### src/rtl/mole_pkg.sv
// Shared types and constants for the whack-a-mole game core.
package mole_pkg;

  typedef enum logic [1:0] {
    GAP,
    SHOW,
    HIT,
    MISS
  } state_t;

  localparam logic [7:0] LFSR_SEED = 8'hA5;
  // Feedback taps 8,6,5,4 (1-based) map to bits 7,5,4,3.
  localparam logic [7:0] LFSR_TAPS = 8'hB8;
  localparam logic [4:0] NO_KEY    = 5'h10;

endpackage

### src/rtl/keypad_scan.sv
// 4x4 keypad scanner: column drive, row synchroniser, debounce and release lock.
// Reports only game keys (columns 0 and 1) as a one-clock key_valid pulse.
module keypad_scan
  import mole_pkg::*;
#(
  parameter int unsigned SCAN_DIV = 50_000,
  parameter int unsigned DEBOUNCE = 2
) (
  input  logic       clk,
  input  logic       rst_n,
  input  logic [3:0] row,
  output logic [3:0] col,
  output logic       key_valid,
  output logic [3:0] key_code
);

  localparam int unsigned DIV_W = (SCAN_DIV > 1) ? $clog2(SCAN_DIV) : 1;

  logic [DIV_W-1:0] div;
  logic [1:0]       col_idx;
  logic [3:0]       row_meta;
  logic [3:0]       row_sync;
  logic [4:0]       scan_code;
  logic [4:0]       scan_next;
  logic [4:0]       last_code;
  logic [7:0]       db_cnt;
  logic [7:0]       db_next;
  logic             locked;
  logic             slot_end;
  logic             scan_end;

  always_comb begin
    col      = ~(4'b0001 << col_idx);
    slot_end = (div == DIV_W'(SCAN_DIV - 1));
    scan_end = slot_end && (col_idx == 2'd3);
    // Only the first closed game key of the scan is kept; downward loop makes lowest row win.
    scan_next = scan_code;
    if (slot_end && !col_idx[1] && (scan_code == NO_KEY)) begin
      for (int unsigned r = 4; r > 0; r--) begin
        if (!row_sync[r-1]) scan_next = {1'b0, col_idx, 2'(r - 1)};
      end
    end
    db_next = 8'd1;
    if (scan_code == last_code) begin
      db_next = (db_cnt >= 8'(DEBOUNCE)) ? db_cnt : db_cnt + 8'd1;
    end
  end

  always_ff @(posedge clk or negedge rst_n) begin
    if (!rst_n) begin
      div       <= '0;
      col_idx   <= '0;
      row_meta  <= '1;
      row_sync  <= '1;
      scan_code <= NO_KEY;
      last_code <= NO_KEY;
      db_cnt    <= '0;
      locked    <= 1'b0;
      key_valid <= 1'b0;
      key_code  <= '0;
    end else begin
      key_valid <= 1'b0;
      row_meta  <= row;
      row_sync  <= row_meta;
      if (slot_end) begin
        div     <= '0;
        col_idx <= col_idx + 2'd1;
      end else begin
        div <= div + 1'b1;
      end
      if (scan_end) begin
        scan_code <= NO_KEY;
        if (scan_code == NO_KEY) begin
          last_code <= NO_KEY;
          db_cnt    <= '0;
          locked    <= 1'b0;
        end else begin
          last_code <= scan_code;
          db_cnt    <= db_next;
          if ((db_next == 8'(DEBOUNCE)) && !locked) begin
            key_valid <= 1'b1;
            key_code  <= scan_code[3:0];
            locked    <= 1'b1;
          end
        end
      end else begin
        scan_code <= scan_next;
      end
    end
  end

endmodule

### src/rtl/mole_keypad_game.sv
// Whack-a-mole core: LFSR mole placement, round timing, scoring and buzzer.
// Define MISS_BEEP_EN to make a miss sound a lower, shorter tone.
module mole_keypad_game
  import mole_pkg::*;
#(
  parameter int unsigned SCAN_DIV  = 50_000,
  parameter int unsigned DEBOUNCE  = 2,
  parameter int unsigned ROUND_CYC = 50_000_000,
  parameter int unsigned GAP_CYC   = 10_000_000,
  parameter int unsigned BEEP_CYC  = 10_000_000,
  parameter int unsigned TONE_DIV  = 25_000
) (
  input  logic       clk,
  input  logic       rst_n,
  input  logic [3:0] row,
  output logic [7:0] led,
  output logic [3:0] col,
  output logic       buzzer
);

  state_t      state;
  state_t      state_next;
  logic [31:0] timer;
  logic [31:0] tone_cnt;
  logic [31:0] tone_half;
  logic        beeping;
  logic [2:0]  idx;
  logic [2:0]  pick;
  logic [7:0]  lfsr;
  logic [7:0]  score;
  logic        key_valid;
  logic [3:0]  key_code;

  keypad_scan #(
    .SCAN_DIV(SCAN_DIV),
    .DEBOUNCE(DEBOUNCE)
  ) u_scan (
    .clk      (clk),
    .rst_n    (rst_n),
    .row      (row),
    .col      (col),
    .key_valid(key_valid),
    .key_code (key_code)
  );

  always_ff @(posedge clk or negedge rst_n) begin
    if (!rst_n) state <= GAP;
    else        state <= state_next;
  end

  always_comb begin
    state_next = state;
    beeping    = 1'b0;
    tone_half  = 32'(TONE_DIV);
    pick       = lfsr[2:0];
    if (pick == idx) pick = pick + 3'd1;
    case (state)
      GAP: if (timer == 32'(GAP_CYC - 1)) state_next = SHOW;
      SHOW: begin
        // A key registering on the expiry clock takes priority over the timeout.
        if (key_valid)                         state_next = (key_code == {1'b0, idx}) ? HIT : MISS;
        else if (timer == 32'(ROUND_CYC - 1))  state_next = MISS;
      end
      HIT: begin
        beeping = 1'b1;
        if (timer == 32'(BEEP_CYC - 1)) state_next = GAP;
      end
      MISS: begin
`ifdef MISS_BEEP_EN
        beeping   = 1'b1;
        tone_half = 32'(TONE_DIV * 2);
        if (timer == 32'(BEEP_CYC / 2 - 1)) state_next = GAP;
`else
        state_next = GAP;
`endif
      end
      default: state_next = GAP;
    endcase
    led = (state == SHOW) ? (8'b0000_0001 << idx) : '0;
  end

  always_ff @(posedge clk or negedge rst_n) begin
    if (!rst_n) begin
      lfsr     <= LFSR_SEED;
      timer    <= '0;
      idx      <= '0;
      score    <= '0;
      tone_cnt <= '0;
      buzzer   <= 1'b0;
    end else begin
      lfsr  <= {lfsr[6:0], ^(lfsr & LFSR_TAPS)};
      timer <= (state_next != state) ? '0 : timer + 32'd1;
      if (state == GAP && state_next == SHOW) idx <= pick;
      if (state == SHOW && state_next == HIT) score <= score + 8'd1;
      if (beeping && state_next == state) begin
        if (tone_cnt == tone_half - 32'd1) begin
          tone_cnt <= '0;
          buzzer   <= ~buzzer;
        end else begin
          tone_cnt <= tone_cnt + 32'd1;
        end
      end else begin
        tone_cnt <= '0;
        buzzer   <= 1'b0;
      end
    end
  end

endmodule

### config.mk
export PLATFORM = ihp-sg13g2
export DESIGN_NAME = mole_keypad_game
export DESIGN_NICKNAME = d
export VERILOG_FILES = /design/src/rtl/mole_pkg.sv /design/src/rtl/keypad_scan.sv /design/src/rtl/mole_keypad_game.sv
export SDC_FILE = /design/constraint.sdc
export NUM_CORES = 1
export LEC_CHECK = 0
export BUFFER_PORTS_ARGS = -buffer_cell sg13g2_buf_2
export CORE_UTILIZATION = 45
export CTS_BUF_LIST = sg13g2_buf_16
export DETAILED_ROUTE_END_ITERATION = 12
export PLACE_DENSITY_LB_ADDON = 0.08
export SLEW_MARGIN = 30
export SYNTH_ARGS = -nofsm -noshare
export SYNTH_HDL_FRONTEND = slang
export SYNTH_HIERARCHICAL = 1
export SYNTH_SLANG_ARGS = --single-unit
export TNS_END_PERCENT = 20
### constraint.sdc
create_clock -name clk -period 1.3 [get_ports clk]
set_input_delay 0.195 -clock clk [delete_from_list [all_inputs] [get_ports clk]]
set_output_delay 0.195 -clock clk [all_outputs]
set_load 0.03 [all_outputs]
==> results.json, run 1 <==
{
  "status": "complete, but fails checks",
  "failed_checks": "max-fanout violations",
  "clockPowerShare_pct": 57.1,
  "area_delta_synth_final_pct": 27.11,
  "drtAntennaViolNets": 0,
  "viasPerCell": 6.108,
  "clk_latency_ns": 0.28,
  "clock_sinks": 128,
  "synthCells": 634,
  "dp.cells": 711,
  "hold_start": "row[3]",
  "cts_buffer_depth": 3,
  "place_congestion": 0.5129,
  "place_area_um2": 12110,
  "syn-cell-area_um2": 11550,
  "cts.reportedPaths.clkPinSlew_ns": 0.02,
  "grt_pass1_wl_um": 30180,
  "synth_top_area_share_pct": 54.31,
  "finalSetupViolCount": 0,
  "overflow": 0,
  "synth_xor_area_share_pct": 11.82,
  "p_leak_nw": 786.2,
  "synth_nets": 640,
  "io_buffers": 18,
  "synth_common_cells": "dfrbpq_1, nor2_1, xnor2_1",
  "start_util_pct": 45.50,
  "internal-power_mw": 10.77,
  "r2r_cells": 7,
  "synth_comb_area_leader": "simple AND/OR/NAND/NOR gates",
  "drt-initial-drc-count": 242,
  "antenna_found_initial": 0,
  "seq_power_share_pct": 42.2,
  "arrival_ns": 1.45,
  "max_freq_mhz": 773.0,
  "relSlewSlack_pct": 86.12,
  "dieArea_um2": 38090,
  "track_usage_pct": 6.616,
  "wl_per_cell_um": 23.53,
  "grt_pass1_vias": 5030,
  "ir_drop_uv": 18070,
  "seq_area_frac_synth_pct": 54.31,
  "crit_chain": "buf_8 -> nand3_1 -> or4_1 -> buf_1 -> nor4_1 -> xnor2_1 -> nor2_1",
  "powerDensity_nw_per_um2": 856.0,
  "die_h_um": 195.2,
  "utilization_pct": 57.83,
  "hold_viol": 0,
  "r2r_start": "timer[16]",
  "worstSetupStartpointType": "register",
  "antenna_cells": 0,
  "grt_max_degree": 17,
  "synth_cell_types": 33,
  "rows": 42,
  "core-area_um2": 25380,
  "nNetsFinal": 784,
  "fin_skew_ns": 0.003871,
  "max_stage_delay_ns": 0.29,
  "synth_seq_cells": 128,
  "startpoint": "timer[16]",
  "h-tree-depth": 5,
  "synthMuxAreaShare_pct": 1.744,
  "numCtsBuffers": 49,
  "top_layer": "Metal5",
  "synth.area.top_cells": "dfrbpq_1, xnor2_1, nor2_1",
  "taps": 0,
  "cp.required_ns": 1.46,
  "switching_share_pct": 14.22,
  "fin_cells": 777,
  "combPwrFrac_pct": 0.7,
  "synthFlopType": "dfrbpq_1",
  "post-route-period-util_pct": 99.51,
  "drc": 0,
  "vias": 4746,
  "rsz0062_at_grt": "true",
  "worstSetupPathType": "reg2reg",
  "whs_path_depth": 2,
  "firstDrtPassIters": 4,
  "crit_fanout": 5,
  "wl_um": 18290,
  "p_switching_mw": 1.786,
  "ioPinCount": 19,
  "root_buffer": "buf_16",
  "synth_top_area_cell": "dfrbpq_1",
  "r2r-end": "timer[27]",
  "synth_simple_gate_area_share_pct": 24.33,
  "worst-slew-pin-transition_ns": 0.3480,
  "metal4_length_um": 342,
  "min_to": "u_scan/row_meta[3]",
  "synth.most_common_cell": "dfrbpq_1",
  "dieWidth_um": 195.2,
  "final_area_um2": 14670,
  "hpwl_um": 13180,
  "drv_fanout": 1,
  "crit_path_end_kind": "register",
  "wl_metal3_um": 8506,
  "r2r_slack_ns": 0.006,
  "metal2_length_um": 9430,
  "syn_area_per_cell_um2": 18.21,
  "report.final.slew_viol_count": 0,
  "synth_compound_area_share_pct": 1.823,
  "drv_cap": 0,
  "cp_slowest_cell": "or4_1",
  "fillers": 1286,
  "drive_gt1_share_pct": 17.76,
  "min_period_ns": 1.294,
  "hp-class": "in2reg",
  "ys_warn_count": 4,
  "cts_tree": "built"
}
layer usage:
metal,GRT usage [%],up-vias
Metal2,15.74,2147
Metal3,11.15,65
Metal5,0,-
Metal4,0.04636,2
Metal1,-,2532
cell usage in the layout, fill, tap and decap left out, drive strengths merged:
cell         instances
a21oi                8
a22oi                1
and2                15
and3                 5
and4                14
buf                182
dfrbpq             128
dlygate4sd3          2
inv                 37
mux2                11
nand2               37
nand2b               9
nand3               31
nand4               25
nor2                82
nor3                37
nor4                30
o21ai               14
or2                  6
or3                  3
or4                  6
xnor2               54
xor2                40
timing repair:
item	CTS	global route
setup buffers	0	14
resized for setup	7	32
hold buffers	2	0
setup endpoints to repair	19	76
endpoints found under the hold margin	2	0
pin swaps	4	20
cell type report:
class | instances | area [um^2] | area share, %
inverter | 36 | 197.8 | 1.348
clock buffer | 49 | 2223 | 15.15
multi-input combinational | 428 | 4707 | 32.07
clock inverter | 1 | 5.443 | 0.03709
sequential | 128 | 6281 | 42.80
timing repair buffer | 135 | 1261 | 8.593
worst max path at each step:
stage / end / slack [ns] / depth (start not counted)
floorplan: u_scan/key_code[3] / -0.03 / 6
global placement: u_scan/db_cnt[2] / 0.01 / 8
detailed placement: timer[31] / -0.02 / 8
CTS: led[4] / -0.006 / 4
global route: timer[7] / -0.06 / 7
finish: timer[27] / 0.006 / 7
worst max-delay path, delay by kind of cell (launching register included):
family / cells / cell delay (ns)
buffers and inverters: 2 / 0.22
and+or+nand+nor: 4 / 0.62
xor gates and xnor gates: 1 / 0.13
DFF: 1 / 0.20
registers in the layout, summed over array words and instances (netlist names):
signal,flops
buzzer,1
idx,3
lfsr,8
state,2
timer,32
tone_cnt,32
u_scan/col_idx,2
u_scan/db_cnt,8
u_scan/div,16
u_scan/key_code,4
u_scan/key_valid,1
u_scan/last_code,5
u_scan/locked,1
u_scan/row_meta,4
u_scan/row_sync,4
u_scan/scan_code,5
cell families after synthesis:
family                    count (synthesis)
and+or+nand+nor                         300
DFF                                     128
xor gates and xnor gates                 94
buffers and inverters                    78
AOI/OAI and AO/OA                        23
muxes                                    11
power groups by stage:
| stage | Combinational (mW) | Sequential [mW] | Clock (mW) |
|---|---|---|---|
| final | 0.0865 | 5.30 | 7.17 |
| after global routing | 0.0972 | 5.30 | 7.45 |
| after CTS | 0.0897 | 5.30 | 7.25 |
| after detailed placement | 0.0853 | 5.33 | 0 |
| after global placement | 0.0836 | 5.33 | 0 |
| after floorplan | 0.00397 | 5.34 | 0 |
through the flow:
step / hold slack [ns] / setup TNS [ns] / power, mW / worst slack (ns)
finish: 0.02273 / 0 / 12.56 / 0.006396
global route: 0.001771 / -1.236 / 12.85 / -0.06378
CTS: 0.002067 / -0.006318 / 12.64 / -0.006318
detailed placement: 0.1863 / -0.04843 / 5.420 / -0.02241
global placement: 0.1837 / 0 / 5.418 / 0.01414
floorplan: 0.1836 / -0.08564 / 5.341 / -0.03207
Power figures use the tool's default switching activity.
==> run 2: changes to the inputs <==
--- a/config.mk
+++ b/config.mk
@@ -13,6 +13,5 @@
 export SLEW_MARGIN = 30
 export SYNTH_ARGS = -nofsm -noshare
 export SYNTH_HDL_FRONTEND = slang
-export SYNTH_HIERARCHICAL = 1
 export SYNTH_SLANG_ARGS = --single-unit
 export TNS_END_PERCENT = 20
==> run 2 against run 1 <==
Net effect:
- the flow finishes with violations (max-fanout violations, negative setup slack)
- routed wire length shrank 0.15%
- worst hold slack gained 0.16 ns
- core utilization grew 2.7 points
- critical path depth grew 1
- worst setup slack lost 0.063 ns
- clock power grew 0.6%
- total power grew 0.32%
- global-route usage grew 0.20 points
- non-clock buffer count grew 19
- cell area grew 1.3%
==> results.json, run 2 <==
{
  "failed_checks": "max-fanout violations, negative setup slack",
  "clk_latency_ns": 0.28,
  "viasPerCell": 5.926,
  "final_area_um2": 14860,
  "worst-slew-pin-transition_ns": 0.2938,
  "syn_area_per_cell_um2": 18.19,
  "grt_max_degree": 17,
  "drv_cap": 0,
  "crit_chain": "or4_1 -> nor4_2 -> nand4_1 -> buf_4 -> a22oi_1 -> buf_2 -> buf_8 -> nor2_1",
  "vias": 4652,
  "ioPinCount": 19,
  "seq_area_frac_synth_pct": 55.07,
  "start_util_pct": 46.39,
  "synth_seq_cells": 128,
  "dp_slack_ns": -0.1675,
  "antenna_cells": 0,
  "relSlewSlack_pct": 88.28,
  "p_leak_nw": 727.4,
  "largest_registers": "timer: 32 flops, tone_cnt: 32 flops, u_scan.div: 16 flops",
  "report.final.slew_viol_count": 0,
  "root_buffer": "buf_16",
  "cts_tree": "built",
  "synth_common_cells": "dfrbpq_1, nor2_1, xnor2_1",
  "synth_top_area_cell": "dfrbpq_1",
  "fillers": 1209,
  "utilization_pct": 60.55,
  "synth.area.top_cells": "dfrbpq_1, xnor2_1, nor2_1",
  "synth_top_area_share_pct": 55.07,
  "overflow": 0,
  "rsz0062_at_grt": "true",
  "synthCells": 626,
  "synth_cell_types": 33,
  "dieWidth_um": 194.1,
  "min_period_ns": 1.356,
  "wl_um": 18260,
  "clock_sinks": 128,
  "drt-initial-drc-count": 224,
  "worstSetupStartpointType": "register",
  "area_delta_synth_final_pct": 30.53,
  "dieArea_um2": 37670,
  "worstSetupPathType": "reg2reg",
  "synthFlopType": "dfrbpq_1",
  "final_common_cell": "dfrbpq_1",
  "powerDensity_nw_per_um2": 847.7,
  "drv_fanout": 1,
  "hp-class": "in2async",
  "max_stage_delay_ns": 0.21,
  "place_area_um2": 12140,
  "finalSetupViolCount": 31,
  "setup_tns_ns": -1.087,
  "antenna_found_initial": 0,
  "taps": 0,
  "ir_drop_uv": 8477,
  "rows": 41,
  "fin_ws_ns": -0.05630,
  "place_congestion": 0.4881,
  "crit_path_end_kind": "register",
  "cp.required_ns": 1.46,
  "max_freq_mhz": 737.3,
  "wl_per_cell_um": 23.26,
  "core-area_um2": 24550,
  "h-tree-depth": 5,
  "status": "complete, but fails checks",
  "crit_fanout": 8,
  "drtAntennaViolNets": 0,
  "cp_slowest_cell": "or4_1",
  "synth_nets": 632,
  "firstDrtPassIters": 4,
  "arrival_ns": 1.52,
  "post-route-period-util_pct": 104.3,
  "syn-cell-area_um2": 11390,
  "track_usage_pct": 6.821,
  "nNetsFinal": 793,
  "numCtsBuffers": 49,
  "drc": 0,
  "drive_gt1_share_pct": 19.75,
  "critPathTopFamily": "simple AND/OR/NAND/NOR gates",
  "cts_buffer_depth": 3,
  "ys_warn_count": 1,
  "io_buffers": 18,
  "grt_pass1_vias": 4980,
  "hpwl_um": 12830,
  "grt_pass1_wl_um": 30250,
  "fin_skew_ns": 0.005713,
  "cp_num_buf_inv": 3,
  "hold_viol": 0,
  "die_h_um": 194.1,
  "p_total_mw": 12.60,
  "synth.most_common_cell": "dfrbpq_1",
  "final_cell_mix": "dfrbpq_1, buf_1, nor2_1, xnor2_1, buf_16",
  "cts.reportedPaths.clkPinSlew_ns": 0.02
}
[run 2: changes by cell type after synthesis, sizes merged, moves of 3 or more]
cell,change
a21oi,+4
and2,+3
and4,-6
inv,-3
nand3,-3
nand4,+4
nor2b,+6
nor3,-11
o21ai,-3
or3,+3
xor2,-4
[run 2: cell families (layout without fill, tap and decap cells)]
kind of cell	Yosys count	after routing	share of synthesized area, %
AO/OA/AOI/OAI	25	25	2.119
XOR/XNOR	91	91	11.60
AND/OR/NAND/NOR	292	292	23.55
flip-flops	128	128	55.07
multiplexers	13	13	2.071
buffers and inverters	77	236	5.593
[run 2: per-layer routing]
| metal | track usage, % | wire length (um) | vias to the layer above |
|---|---|---|---|
| Metal1 | - | - | 2524 |
| Metal2 | 17.27 | 10290 | 2097 |
| Metal3 | 10.67 | 7826 | 31 |
| Metal4 | 0 | 142 | 0 |
| Metal5 | 0 | 0 | - |
[run 2: what timing repair did]
| action | 4_1_cts | 5_1_grt |
|---|---|---|
| hold buffers | 4 | 0 |
| gates resized for setup | 33 | 33 |
| pin swaps | 16 | 29 |
| endpoints found under the setup margin | 85 | 95 |
| setup buffers | 4 | 4 |
| hold endpoints to repair | 4 | 0 |
[run 2: final timing paths]
kind | from | endpoint | slack (ns) | depth (start not counted)
worst max-delay path | timer[11] | timer[6] | -0.06 | 8
worst min-delay path | rst_n | u_scan.row_meta[3] | 0.18 | 1
worst max register to register | timer[11] | timer[6] | -0.06 | 8
worst min register to register | u_scan.row_meta[3] | u_scan.row_sync[3] | 0.19 | 0
max in group asynchronous | rst_n | timer[29] | 0.69 | 3
min in group clk | u_scan.row_meta[3] | u_scan.row_sync[3] | 0.19 | 0
[run 2: area by class of cell]
type                    instances  area [um^2]  area share [%]
flip-flops and latches        128         6276           42.22
multi-input cells             421         4683           31.51
clock buffers                  49         2223           14.95
repair buffers                154         1502           10.11
inverters                      33        179.6           1.208
[run 2: metrics by stage]
step / instances / hold WS [ns]
6_report: 785 / 0.1797
5_1_grt: 785 / 0.1717
4_1_cts: 781 / 0.1691
3_5_place_dp: 724 / 0.1842
3_3_place_gp: 724 / 0.1844
2_1_floorplan: 626 / 0.1836
[run 2: power breakdown]
group,internal [mW],total [mW],switching (mW)
clock,5.45,7.21,1.77
combinational,0.0295,0.0892,0.0596
sequential,5.30,5.30,0.00263
